[src/rtl/muldiv_pkg.sv]
// Shared types and opcode constants for the EX-stage iterative multiply/divide unit.
// The divider ops are only recognised when MULDIV_DIV_EN is defined.
package muldiv_pkg;

  typedef enum logic [1:0] {
    IDLE,
    BUSY,
    DONE
  } state_e;

  localparam logic [2:0] F3_MUL   = 3'b000;
  localparam logic [2:0] F3_MULHU = 3'b011;
  localparam logic [2:0] F3_DIVU  = 3'b101;
  localparam logic [2:0] F3_REMU  = 3'b111;

  localparam logic [6:0] FUNCT7_MULDIV = 7'b0000001;

  // True for ops that run the XLEN-step datapath; anything else completes at once with result 0.
  function automatic logic op_iterates(input logic [9:0] funct);
    logic [2:0] f3;
    f3 = funct[2:0];
    if (funct[9:3] != FUNCT7_MULDIV) return 1'b0;
`ifdef MULDIV_DIV_EN
    return f3 inside {F3_MUL, F3_MULHU, F3_DIVU, F3_REMU};
`else
    return f3 inside {F3_MUL, F3_MULHU};
`endif
  endfunction

endpackage

[src/rtl/ex_muldiv_unit_if.sv]
// ID/EX-side request and EX/MEM-side response bundle of the multiply/divide unit.
interface ex_muldiv_unit_if #(
  parameter int XLEN = 32
);
  logic            start_i;
  logic            kill_i;
  logic [9:0]      funct_i;
  logic [XLEN-1:0] data1_i;
  logic [XLEN-1:0] data2_i;
  logic [4:0]      RDaddr_i;
  logic            stall_o;
  logic            result_valid_o;
  logic [XLEN-1:0] result_o;
  logic [4:0]      RDaddr_o;

  modport master (
    output start_i, kill_i, funct_i, data1_i, data2_i, RDaddr_i,
    input  stall_o, result_valid_o, result_o, RDaddr_o
  );

  modport slave (
    input  start_i, kill_i, funct_i, data1_i, data2_i, RDaddr_i,
    output stall_o, result_valid_o, result_o, RDaddr_o
  );
endinterface

[src/rtl/muldiv_iter_core.sv]
// Radix-2 datapath: one shift-add (multiply) or restoring-subtract (divide) step per i_step.
// The divide half exists only when MULDIV_DIV_EN is defined.
module muldiv_iter_core #(
  parameter int XLEN = 32
) (
  input  logic              clk_i,
  input  logic              i_load,
  input  logic              i_step,
`ifdef MULDIV_DIV_EN
  input  logic              i_is_div,
  output logic [XLEN-1:0]   o_quot_nxt,
  output logic [XLEN-1:0]   o_rem_nxt,
`endif
  input  logic [XLEN-1:0]   i_a,
  input  logic [XLEN-1:0]   i_b,
  output logic [2*XLEN-1:0] o_prod_nxt
);

  // r_acc holds {partial product, multiplier} or, for divide, the dividend/quotient in its low half.
  logic [2*XLEN-1:0] r_acc;
  logic [XLEN-1:0]   r_opb;
  logic [XLEN:0]     w_sum;

  assign w_sum      = {1'b0, r_acc[2*XLEN-1:XLEN]} + {1'b0, r_opb};
  assign o_prod_nxt = r_acc[0] ? {w_sum, r_acc[XLEN-1:1]} : {1'b0, r_acc[2*XLEN-1:1]};

`ifdef MULDIV_DIV_EN
  logic [XLEN-1:0] r_rem;
  logic [XLEN:0]   w_trial;
  logic [XLEN-1:0] w_diff;
  logic            w_ge;

  // A zero divisor always compares as fitting: quotient becomes all ones, remainder the dividend.
  assign w_trial    = {r_rem, r_acc[XLEN-1]};
  assign w_ge       = w_trial >= {1'b0, r_opb};
  assign w_diff     = w_trial[XLEN-1:0] - r_opb;
  assign o_rem_nxt  = w_ge ? w_diff : w_trial[XLEN-1:0];
  assign o_quot_nxt = {r_acc[XLEN-2:0], w_ge};
`endif

  // NOTE: datapath registers carry no reset; they are always loaded before being read.
  always_ff @(posedge clk_i) begin
    if (i_load) begin
      r_acc <= {{XLEN{1'b0}}, i_a};
      r_opb <= i_b;
`ifdef MULDIV_DIV_EN
      r_rem <= '0;
`endif
    end else if (i_step) begin
`ifdef MULDIV_DIV_EN
      if (i_is_div) begin
        r_acc[XLEN-1:0] <= o_quot_nxt;
        r_rem           <= o_rem_nxt;
      end else begin
        r_acc <= o_prod_nxt;
      end
`else
      r_acc <= o_prod_nxt;
`endif
    end
  end

endmodule

[src/rtl/ex_muldiv_unit.sv]
// EX-stage iterative unsigned MUL/MULHU (and DIVU/REMU with MULDIV_DIV_EN): FSM, counter,
// capture registers and pipeline stall; the arithmetic lives in muldiv_iter_core.
module ex_muldiv_unit
  import muldiv_pkg::*;
#(
  parameter int XLEN = 32
) (
  input logic             clk_i,
  input logic             rst_i,
  ex_muldiv_unit_if.slave bus
);

  localparam int CNT_W = $clog2(XLEN);

  state_e            r_state;
  logic [CNT_W-1:0]  r_cnt;
  logic [2:0]        r_funct3;
  logic [4:0]        r_rd;
  logic              r_valid;
  logic [XLEN-1:0]   r_result;
  logic [4:0]        r_rd_out;

  logic              w_accept;
  logic              w_busy;
  logic              w_last;
  logic [2*XLEN-1:0] w_prod_nxt;
  logic [XLEN-1:0]   w_final;
`ifdef MULDIV_DIV_EN
  logic [XLEN-1:0]   w_quot_nxt;
  logic [XLEN-1:0]   w_rem_nxt;
`endif

  assign w_accept = (r_state == IDLE) & bus.start_i & ~bus.kill_i;
  assign w_busy   = (r_state == BUSY);
  assign w_last   = w_busy & (r_cnt == CNT_W'(XLEN - 1));

  assign bus.stall_o        = w_accept | w_busy;
  assign bus.result_valid_o = r_valid;
  assign bus.result_o       = r_result;
  assign bus.RDaddr_o       = r_rd_out;

  muldiv_iter_core #(.XLEN(XLEN)) u_core (
    .clk_i      (clk_i),
    .i_load     (w_accept),
    .i_step     (w_busy),
`ifdef MULDIV_DIV_EN
    .i_is_div   (r_funct3[2]),
    .o_quot_nxt (w_quot_nxt),
    .o_rem_nxt  (w_rem_nxt),
`endif
    .i_a        (bus.data1_i),
    .i_b        (bus.data2_i),
    .o_prod_nxt (w_prod_nxt)
  );

  // The final step and the result capture share one edge, so select from the core's next values.
  always_comb begin
    // NOTE: the default assignment comes first so no path leaves w_final unassigned (no latch).
    w_final = '0;
    case (r_funct3)
      F3_MUL:   w_final = w_prod_nxt[XLEN-1:0];
      F3_MULHU: w_final = w_prod_nxt[2*XLEN-1:XLEN];
`ifdef MULDIV_DIV_EN
      F3_DIVU:  w_final = w_quot_nxt;
      F3_REMU:  w_final = w_rem_nxt;
`endif
      default:  w_final = '0;
    endcase
  end

  // NOTE: non-blocking assignments keep every register updating from its pre-edge value.
  always_ff @(posedge clk_i) begin
    if (rst_i) begin
      r_state  <= IDLE;
      r_cnt    <= '0;
      r_funct3 <= '0;
      r_rd     <= '0;
      r_valid  <= 1'b0;
      r_result <= '0;
      r_rd_out <= '0;
    end else begin
      case (r_state)
        IDLE: begin
          r_valid <= 1'b0;
          if (w_accept) begin
            r_cnt    <= '0;
            r_funct3 <= bus.funct_i[2:0];
            r_rd     <= bus.RDaddr_i;
            if (op_iterates(bus.funct_i)) begin
              r_state <= BUSY;
            end else begin
              r_state  <= DONE;
              r_valid  <= 1'b1;
              r_result <= '0;
              r_rd_out <= bus.RDaddr_i;
            end
          end
        end
        BUSY: begin
          if (bus.kill_i) begin
            r_state <= IDLE;
          end else begin
            r_cnt <= r_cnt + CNT_W'(1);
            if (w_last) begin
              r_state  <= DONE;
              r_valid  <= 1'b1;
              r_result <= w_final;
              r_rd_out <= r_rd;
            end
          end
        end
        // start_i still shows the finished instruction here, so it is ignored.
        DONE: begin
          r_state <= IDLE;
          r_valid <= 1'b0;
        end
        default: begin
          r_state <= IDLE;
          r_valid <= 1'b0;
        end
      endcase
    end
  end

endmodule
[src/flat_wrapper.sv]
// flat-port wrapper written by rule: the top's interface ports become plain ports
module ex_muldiv_unit_flat import muldiv_pkg::*;
#(
  parameter int XLEN = 32
)
  (clk_i, rst_i, bus_start_i, bus_kill_i, bus_funct_i, bus_data1_i, bus_data2_i, bus_RDaddr_i, bus_stall_o, bus_result_valid_o, bus_result_o, bus_RDaddr_o);
  ex_muldiv_unit_if #(.XLEN(XLEN)) bus_i ();
  input logic clk_i;
  input logic rst_i;
  input wire logic [$bits(bus_i.start_i)-1:0] bus_start_i;
  input wire logic [$bits(bus_i.kill_i)-1:0] bus_kill_i;
  input wire logic [$bits(bus_i.funct_i)-1:0] bus_funct_i;
  input wire logic [$bits(bus_i.data1_i)-1:0] bus_data1_i;
  input wire logic [$bits(bus_i.data2_i)-1:0] bus_data2_i;
  input wire logic [$bits(bus_i.RDaddr_i)-1:0] bus_RDaddr_i;
  output wire logic [$bits(bus_i.stall_o)-1:0] bus_stall_o;
  output wire logic [$bits(bus_i.result_valid_o)-1:0] bus_result_valid_o;
  output wire logic [$bits(bus_i.result_o)-1:0] bus_result_o;
  output wire logic [$bits(bus_i.RDaddr_o)-1:0] bus_RDaddr_o;
  assign bus_i.start_i = bus_start_i;
  assign bus_i.kill_i = bus_kill_i;
  assign bus_i.funct_i = bus_funct_i;
  assign bus_i.data1_i = bus_data1_i;
  assign bus_i.data2_i = bus_data2_i;
  assign bus_i.RDaddr_i = bus_RDaddr_i;
  assign bus_stall_o = bus_i.stall_o;
  assign bus_result_valid_o = bus_i.result_valid_o;
  assign bus_result_o = bus_i.result_o;
  assign bus_RDaddr_o = bus_i.RDaddr_o;
  ex_muldiv_unit #(.XLEN(XLEN)) u_core (.clk_i(clk_i), .rst_i(rst_i), .bus(bus_i));
endmodule
[config.mk]
export PLATFORM = asap7
export DESIGN_NAME = ex_muldiv_unit_flat
export DESIGN_NICKNAME = d
export VERILOG_FILES = /design/src/rtl/muldiv_pkg.sv /design/src/rtl/ex_muldiv_unit_if.sv /design/src/rtl/muldiv_iter_core.sv /design/src/rtl/ex_muldiv_unit.sv /design/src/flat_wrapper.sv
export SDC_FILE = /design/constraint.sdc
export NUM_CORES = 1
export LEC_CHECK = 0
export BUFFER_PORTS_ARGS = -buffer_cell BUFx4_ASAP7_75t_R
export CORE_UTILIZATION = 60
export CORNER = BC
export DETAILED_ROUTE_END_ITERATION = 7
export PLACE_DENSITY = 0.87
export RECOVER_POWER = 100
export SETUP_SLACK_MARGIN = 50.0
export SLEW_MARGIN = 15
export SYNTH_ARGS = -nofsm -noshare
export SYNTH_HDL_FRONTEND = slang
export SYNTH_SLANG_ARGS = --single-unit
export TNS_END_PERCENT = 5
[constraint.sdc]
# times in ps, capacitances in fF
create_clock -name clk_i -period 330 [get_ports clk_i]
set_clock_uncertainty 15 [all_clocks]
set_input_delay 16.5 -clock clk_i [delete_from_list [all_inputs] [get_ports clk_i]]
set_output_delay 16.5 -clock clk_i [all_outputs]
set_load 3 [all_outputs]
==> flow_metrics.tcl, run 1 <==
set metrics [dict create \
    run_status "completed" \
    drc 0 \
    hp-class "input port to register" \
    cp.arrival_ps 362 \
    min_from "bus_data1_i[19]" \
    die-height_um 17.2 \
    critPathKind "register to register" \
    io_pins 122 \
    grt_max_degree 54 \
    critPathMaxStageDelay_ps 41 \
    max-slew-margin-rel_pct 44.9 \
    wl_m3_um 2160 \
    dp_slack_ps 14.7 \
    rows 56 \
    syn-mean-instance-area_um2 0.125 \
    ys_warn_count 1 \
    tns_ps 0 \
    grt_pass1_wl_um 6030 \
    finalHoldViolations 0 \
    worstSetupEndpointType "register" \
    period_share_pct 96.2 \
    die_w_um 17.2 \
    yosysUniqueCellTypes 46 \
    vias 13003 \
    syn_area_um2 139 \
    critPathRequiredTime_ps 374 \
    use_m2_pct 32.0 \
    powerDensity_nw_per_um2 11500 \
    rsz0062_at_grt "yes" \
    setup_slack_ps 12.5 \
    n_antenna_cell 0 \
    drv_cap 0 \
    grt_usage_pct 15.7 \
    crit_path_cell_trace "BUFx2 -> OA211x2 -> OR5x2 -> NAND2x1 -> AO22x1 -> OR5x1 -> AND4x1 -> XOR2x1 -> AO222x2 -> AND3x1" \
    crit_path_start_kind "register" \
    antenna_left 0 \
    r2r_end "u_core.bus.result_o[20]" \
    area_growth_pct 30.5 \
    grt_pass1_vias 11836 \
    cts-root-buf "BUFx4" \
    m4_usage_pct 4.18 \
    tightest_slew_ps 176 \
    path_max_fanout 5 \
    use_m3_pct 35.2 \
    reg2reg_slack_ps 13 \
    utilization_pct 79.0 \
    clk_latency_ps 68 \
    fin_nets 1588 \
    synth_flop_cell "DFFHQNx1" \
    hold_depth 6 \
    drt_first_pass_iters 4 \
    port_buffers 121 \
    wl_um 4030 \
    drive_gt1_share_pct 49.6 \
    drv_slew 0 \
    ys_seq_elements 149 \
    cts_buffers 17 \
    min_period_ps 317 \
    cts_sinks 149 \
    wl_m4_um 543 \
    seq_area_frac_synth_pct 31.3 \
    gp_congestion 0.629 \
    dp_hpwl_um 2430 \
    clk_pin_slew_ps 15 \
    drt-m2-wl_um 1150 \
    synthCells 1109 \
    via_per_inst 7.98 \
    core_area_um2 229 \
    syn_nets 1193 \
    cts_tree "done" \
    busiest_layer "M3" \
    drtIter0Drc 295 \
    r2r_cells 10 \
    min_to "u_core.u_core.r_acc[19]" \
    ir_drop_mv 5.67 \
    p_leak_nw 122 \
    cts.path.max_buffers 2 \
    power_mw 2.08 \
    max_freq_mhz 3150 \
    finalSetupViolCount 0 \
    start_util_pct 60.5 \
    reg2reg_from "u_core.u_core.r_acc[33]" \
    detail_route.wl_per_cell_um 2.47 \
    grt.overflow.total 0 \
    die_area_um2 296 \
    synthArstFlopShare_pct 0 \
    cp_slowest_cell "DFFHQNx1" \
    htreeDepth 4 \
]
-- stage by stage --
stage	area (µm²)	hold slack, ps	cells
detailed placement	152	22.6	1294
global placement	152	22.5	1294
global route	181	0.0489	1629
floorplan	139	5.08	1109
CTS	179	0.0253	1598
finish	181	0.576	1629
-- synthesized netlist by cell type (all sizes together), types with 9 or more instances --
| cell type | instances | area (µm²) |
|---|---|---|
| DFFHQN | 149 | 43.4 |
| INV | 117 | 5.12 |
| AO21 | 101 | 8.84 |
| BUF | 90 | 6.63 |
| AO32 | 58 | 6.78 |
| AND2 | 57 | 4.99 |
| OAI21 | 57 | 6.65 |
| NAND2 | 55 | 4.81 |
| NOR2 | 44 | 3.85 |
| XOR2 | 38 | 6.11 |
| OR3 | 37 | 3.25 |
| AND3 | 30 | 2.64 |
| XNOR2 | 30 | 4.86 |
| OR2 | 28 | 2.45 |
| OA211 | 26 | 3.03 |
| AND4 | 25 | 2.57 |
| OA21 | 25 | 2.55 |
| MAJ | 23 | 3.03 |
| OAI22 | 21 | 3.06 |
| AOI21 | 19 | 2.22 |
| AOI211 | 12 | 2.10 |
| OR4 | 11 | 1.12 |
| OA222 | 9 | 1.57 |
-- flip-flops by register name (all words and copies together), names as in the netlist --
register,flops
u_core.bus.RDaddr_o,5
u_core.bus.result_o,32
u_core.bus.result_valid_o,1
u_core.r_cnt,5
u_core.r_funct3,3
u_core.r_rd,5
u_core.r_state,2
u_core.u_core.r_acc,64
u_core.u_core.r_opb,32
-- power by group --
part / switching (mW) / internal, mW
logic: 0.244 / 0.278
registers: 0.0553 / 0.749
clock network: 0.378 / 0.378
total: 0.677 / 1.41
-- worst max-delay path, delay by kind of cell (launching register included) --
kind                   cells  cell delay [ps]
AO/OA/AOI/OAI              3               84
XOR/XNOR                   1               20
buffers and inverters      1               21
AND/OR/NAND/NOR            5              127
flip-flops                 1               41
-- routing by layer --
metal | up-vias | share of wire (%)
M3 | 1304 | 54
M5 | 2 | 4.3
M4 | 199 | 13
M6 | 0 | 0.025
M7 | - | 0
M1 | 4716 | -
M2 | 6782 | 28
-- area by class of cell --
type / count / area (µm²)
flip-flops and latches: 149 / 43.5
clock inverters: 14 / 3.70
well taps: 112 / 3.27
clock buffers: 18 / 3.81
repair buffers: 466 / 38.1
inverters: 117 / 5.16
multi-input cells: 753 / 83.7
fillers: 845 / 48.2
-- logic make-up (layout without fill, tap and decap cells) --
logic type,count (synthesis),in the layout,share of synthesized area (%)
AO/OA/AOI/OAI,358,358,30.0
buffers and inverters,207,615,8.46
adder cells (fa/ha/maj),24,24,2.33
XOR/XNOR,68,68,7.90
flip-flops,149,149,31.3
AND/OR/NAND/NOR,303,303,20.0
-- worst max path at each step --
stage,startpoint,endpoint,slack [ps]
after floorplan,u_core.u_core.r_opb[0],u_core.bus.result_o[29],27
after global placement,u_core.u_core.r_acc[32],u_core.bus.result_o[29],18
after detailed placement,u_core.u_core.r_opb[0],u_core.bus.result_o[29],15
after CTS,u_core.r_state[1],bus_stall_o,28
after global routing,u_core.u_core.r_acc[33],u_core.bus.result_o[20],8
final,u_core.u_core.r_acc[33],u_core.bus.result_o[20],13
-- placed cells by master, fill, tap and decap left out, types with 5 or more instances in the layout --
master	Yosys	layout
OR3x1	36	35
INVx1	117	116
DFFHQNx1	149	148
BUFx10	0	16
AO21x1	101	101
BUFx4	0	124
AO22x1	5	6
AOI21x1	19	19
AND2x2	57	57
AND4x1	24	25
AO32x1	57	57
OR4x1	11	11
XOR2x2	37	37
MAJx2	22	22
AOI211x1	12	12
XNOR2x2	27	27
OA22x2	5	5
NAND2x1	55	54
OR2x2	28	28
OA222x2	9	9
OR5x1	5	5
AND3x1	29	29
BUFx2	85	303
OAI22x1	21	21
AO222x2	5	5
OAI21x1	57	57
NOR2x1	44	44
OA21x2	25	25
AO221x1	5	5
BUFx3	5	40
OA211x2	26	26
-- timing repair --
action	4_1_cts	5_1_grt
gates resized for setup	2	12
hold buffers	261	28
hold endpoints to repair	97	27
setup endpoints to repair	45	54
setup buffers	11	2
pin swaps	10	2
cloned	0	1
Note: power is estimated with default switching activity, not from simulation.
==> run 2, diff against run 1 <==
--- a/config.mk
+++ b/config.mk
@@ -6,10 +6,13 @@
 export NUM_CORES = 1
 export LEC_CHECK = 0
 export BUFFER_PORTS_ARGS = -buffer_cell BUFx4_ASAP7_75t_R
-export CORE_UTILIZATION = 60
+export CELL_PAD_IN_SITES_DETAIL_PLACEMENT = 1
+export CELL_PAD_IN_SITES_GLOBAL_PLACEMENT = 2
+export CORE_MARGIN = 1
+export CORE_UTILIZATION = 42
 export CORNER = BC
 export DETAILED_ROUTE_END_ITERATION = 7
-export PLACE_DENSITY = 0.87
+export PLACE_DENSITY = 0.92
 export RECOVER_POWER = 100
 export SETUP_SLACK_MARGIN = 50.0
 export SLEW_MARGIN = 15
==> constraint.sdc (replaced) <==
# times in ps, capacitances in fF
create_clock -name clk_i -period 393 [get_ports clk_i]
set_clock_uncertainty 15 [all_clocks]
set_input_delay 19.65 -clock clk_i [delete_from_list [all_inputs] [get_ports clk_i]]
set_output_delay 19.65 -clock clk_i [all_outputs]
set_load 3 [all_outputs]
==> run 2 against run 1 <==
Compared with the run above:
- first-iteration DRC count up 1.0%
- design area is 4.2% lower
- critical endpoint is now bus_stall_o
- highest routed layer is now M5
- sequential share of layout area is 1.0 points higher
- largest cell class unchanged
- clock-buffer cell count up 7
- sequential power shrank 14%
==> flow_metrics.tcl, run 2 (same netlist as run 1, synthesis figures left out) <==
set metrics [dict create \
    area_growth_pct 25.1 \
    worstSetupEndpointType "output port" \
    crit_family "buffers and inverters" \
    clk_pin_slew_ps 13 \
    port_buffers 121 \
    antenna_left 0 \
    drv_cap 0 \
    critPathMaxStageDelay_ps 58 \
    htreeDepth 4 \
    crit_path_cell_trace "NAND2x1 -> OR3x1 -> BUFx3 -> AND2x2 -> INVx1 -> BUFx4" \
    cts_sinks 149 \
    min_period_ps 340 \
    drtIter0Drc 298 \
    cts.path.max_buffers 2 \
    finalHoldViolations 0 \
    final_cell_mix "BUFx2, DFFHQNx1, BUFx4" \
    regArea_um2 43.4 \
    cts_buffers 17 \
    grt_usage_pct 11.8 \
    drc 0 \
    dp_hpwl_um 2720 \
    tightest_slew_ps 246 \
    critPathRequiredTime_ps 358 \
    timing.hold.ws_ps 2.76 \
    layout_commonest_cell "BUFx2" \
    top_register "u_core.u_core.r_acc" \
    grt_pass1_vias 11399 \
    cp_num_buf_inv 3 \
    via_per_inst 7.56 \
    multi_input_area_um2 83.6 \
    n_antenna_cell 0 \
    tns_ps 0 \
    hp-class "input port to register" \
    core_area_um2 328 \
    drv_slew 0 \
    reg2reg_slack_ps 64 \
    detail_route.wl_per_cell_um 2.53 \
    path_max_fanout 13 \
    crit_path_start_kind "register" \
    io_pins 122 \
    grt_max_degree 50 \
    gp_congestion 0.583 \
    powerDensity_nw_per_um2 9990 \
    largest_reg_flops 64 \
    grt.overflow.total 0 \
    rows 67 \
    run_status "completed" \
    start_util_pct 42.3 \
    p_leak_nw 115 \
    die_w_um 20.2 \
    drive_gt1_share_pct 46.2 \
    finalSetupViolCount 0 \
    ir_drop_mv 4.57 \
    max_freq_mhz 2950 \
    period_share_pct 86.4 \
    n_fill_cell 2326 \
    vias 11828 \
    cp.arrival_ps 305 \
    critPathKind "register to output port" \
    wl_um 3950 \
    fin_nets 1502 \
    cts-root-buf "BUFx4" \
    drt_first_pass_iters 5 \
    clk_latency_ps 65 \
    die_area_um2 407 \
    max-slew-margin-rel_pct 23.0 \
    cts_tree "done" \
    rsz0062_at_grt "no" \
    cp_slowest_cell "INVx1" \
    grt_pass1_wl_um 6060 \
    die-height_um 20.2 \
]
-- run 2: what timing repair did --
| item | 4_1_cts | 5_1_grt |
|---|---|---|
| hold endpoints to repair | 95 | 0 |
| endpoints found under the setup margin | 1 | 0 |
| resized for setup | 1 | 0 |
| setup buffers | 0 | 0 |
| hold buffers | 244 | 0 |
-- run 2: where the power goes --
group / internal (mW) / leakage [nW] / switching (mW) / total (mW)
Clock: 0.404 / 5.70 / 0.250 / 0.653
Combinational: 0.213 / 85.7 / 0.179 / 0.392
Sequential: 0.631 / 24.0 / 0.0595 / 0.690
-- run 2: cell type report --
cell class / instances / area share (%)
well taps: 134 / 2.25
flip-flops and latches: 149 / 25.0
multi-input cells: 753 / 48.2
clock inverters: 6 / 0.428
inverters: 117 / 2.95
clock buffers: 25 / 3.16
repair buffers: 380 / 18.0
-- run 2: path summary, 6_finish.rpt --
kind                                         from  cells past startpoint                       to
worst max register to register  u_core.r_state[0]                      9  u_core.bus.result_o[26]
worst min-delay path              bus_RDaddr_i[4]                      6   u_core.bus.RDaddr_o[4]
worst max-delay path            u_core.r_state[1]                      6              bus_stall_o
worst min register to register    u_core.r_cnt[4]                      1          u_core.r_cnt[4]
-- run 2: layer usage --
metal  global-route usage [%]  wire, µm  share of wire [%]
M4                       2.38       303                7.7
M2                       25.7      1440                 36
M5                       2.71       110                2.8
M6                          0         0                  0
M3                       26.0      2100                 53
M7                          0         0                  0
-- run 2: worst min-delay path: stages --
cell and delay (ps):
BUFx2 10, BUFx4 17, BUFx2 14, NAND2x1 8, OA211x2 17, AOI211x1 7
-- run 2: through the flow --
stage          power, mW  cells  utilization (%)  setup slack [ps]  instance area (µm²)
2_1_floorplan      0.974   1109                -              89.9                  139
3_3_place_gp        1.03   1289             45.6              81.3                  150
3_5_place_dp        1.03   1289             45.6              77.2                  150
4_1_cts             1.73   1564             53.0              75.4                  174
5_1_grt             1.77   1564             52.9              39.0                  174
6_report            1.74   1564             52.9              53.5                  174
==> run 3, diff against run 2 <==
--- a/config.mk
+++ b/config.mk
@@ -12,6 +12,7 @@
 export CORE_UTILIZATION = 42
 export CORNER = BC
 export DETAILED_ROUTE_END_ITERATION = 7
+export MAX_ROUTING_LAYER = M5
 export PLACE_DENSITY = 0.92
 export RECOVER_POWER = 100
 export SETUP_SLACK_MARGIN = 50.0
==> run 3 against run 2 <==
Compared with the run above:
- power is 1.3% higher
- fmax rose by 2.1%
- flip-flop and latch count unchanged
- register-to-register slack got worse by 3 ps
- core utilization increased by 0.53 points
- largest power group unchanged
==> flow_metrics.tcl, run 3 (same netlist as run 1, synthesis figures left out) <==
set metrics [dict create \
    drt-m2-wl_um 1470 \
    drc 0 \
    worstSetupEndpointType "register" \
    drt_first_pass_iters 4 \
    top_register "u_core.u_core.r_acc" \
    tns_ps 0 \
    cts.path.max_buffers 2 \
    fin_nets 1524 \
    rsz0062_at_grt "no" \
    vias 12041 \
    cts_sinks 149 \
    dp_hpwl_um 2720 \
    drive_gt1_share_pct 47.1 \
    drtIter0Drc 313 \
    hp-class "input port to register" \
    cp.arrival_ps 366 \
    final_cells 1585 \
    finalHoldViolations 0 \
    n_fill_cell 2380 \
    crit_path_start_kind "register" \
    final_cell_mix "BUFx2, DFFHQNx1, BUFx4" \
    drv_cap 0 \
    tightest_slew_ps 241 \
    multi_input_area_um2 83.6 \
    grt_pass1_vias 11541 \
    dp_cells 1289 \
    cts_buffers 17 \
    clk_pin_slew_ps 14 \
    max_freq_mhz 3010 \
    core_area_um2 328 \
    die_w_um 20.2 \
    n_antenna_cell 0 \
    start_util_pct 42.3 \
    setup_slack_ps 60.6 \
    grt_usage_pct 15.6 \
    grt.overflow.total 0 \
    cts_tree "done" \
    htreeDepth 4 \
    grt_max_degree 50 \
    run_status "completed" \
    antenna_left 0 \
    area_growth_pct 26.3 \
    wl_m3_um 2190 \
    wl_um 4050 \
    dp_slack_ps 73.1 \
    drv_slew 0 \
    detail_route.wl_per_cell_um 2.55 \
    period_share_pct 84.6 \
    die_area_um2 407 \
    ir_drop_mv 3.84 \
    regArea_um2 43.4 \
    cts-root-buf "BUFx4" \
    post-cts-setup-buffers 0 \
    layout_commonest_cell "BUFx2" \
    port_buffers 121 \
    largest_reg_flops 64 \
    clk_latency_ps 70 \
    wl_m4_um 292 \
    die-height_um 20.2 \
    critPathKind "register to register" \
    powerDensity_nw_per_um2 10000 \
    critPathRequiredTime_ps 427 \
    via_per_inst 7.60 \
    gp_congestion 0.655 \
    io_pins 122 \
    rows 67 \
    max-slew-margin-rel_pct 24.6 \
    path_max_fanout 26 \
    finalSetupViolCount 0 \
    p_leak_nw 117 \
    grt_pass1_wl_um 6190 \
    min_period_ps 332 \
]
run 3: stage by stage:
stage	instance area, µm²	util (%)	total power [mW]	hold WS (ps)
3_5_place_dp	150	45.6	1.03	24.8
2_1_floorplan	139	-	0.974	8.23
3_3_place_gp	150	45.6	1.03	25.3
6_report	175	53.5	1.76	0.729
4_1_cts	175	53.3	1.75	0.229
5_1_grt	175	53.5	1.79	0.0969
run 3: final cells by class:
cell class / instances / share of cell area, %
Inverter: 117 / 2.93
Clock buffer: 24 / 3.20
Timing Repair Buffer: 402 / 18.8
Multi-Input combinational cell: 753 / 47.7
Clock inverter: 6 / 0.424
Tap cell: 134 / 2.23
Sequential cell: 149 / 24.8
run 3: worst paths after layout:
kind                          start                      end  slack, ps  cells past startpoint
setup reg to reg  u_core.r_state[0]  u_core.bus.result_o[16]         61                      9
setup / recovery  u_core.r_state[0]  u_core.bus.result_o[16]         61                      9
hold reg to reg     u_core.r_cnt[4]          u_core.r_cnt[4]         25                      1
hold / removal      bus_data2_i[14]  u_core.u_core.r_opb[14]        0.7                      6
run 3: repair_timing:
item,4_1_cts,5_1_grt
setup endpoints to repair,1,0
hold endpoints to repair,97,9
hold buffers,257,9
gates resized for setup,1,0
run 3: power breakdown:
part	internal, mW	switching (mW)	total (mW)
Combinational	0.217	0.182	0.400
Clock	0.422	0.247	0.669
Sequential	0.631	0.0591	0.690
Total	1.27	0.488	1.76
run 3: metal layers:
layer	share of wire (%)	track usage, %
M5	2.3	2.46
M3	54	27.2
M7	0	-
M2	36	25.7
M6	0	-
M4	7.2	2.13
run 3: worst max-delay path, cell delays in order, from the launching register on:
cell	delay, ps
DFFHQNx1	44
INVx1	12
AND2x2	44
NAND2x1	22
AOI22x1	40
NAND2x1	10
BUFx2	34
OR2x2	37
OA222x2	32
NOR2x1	7
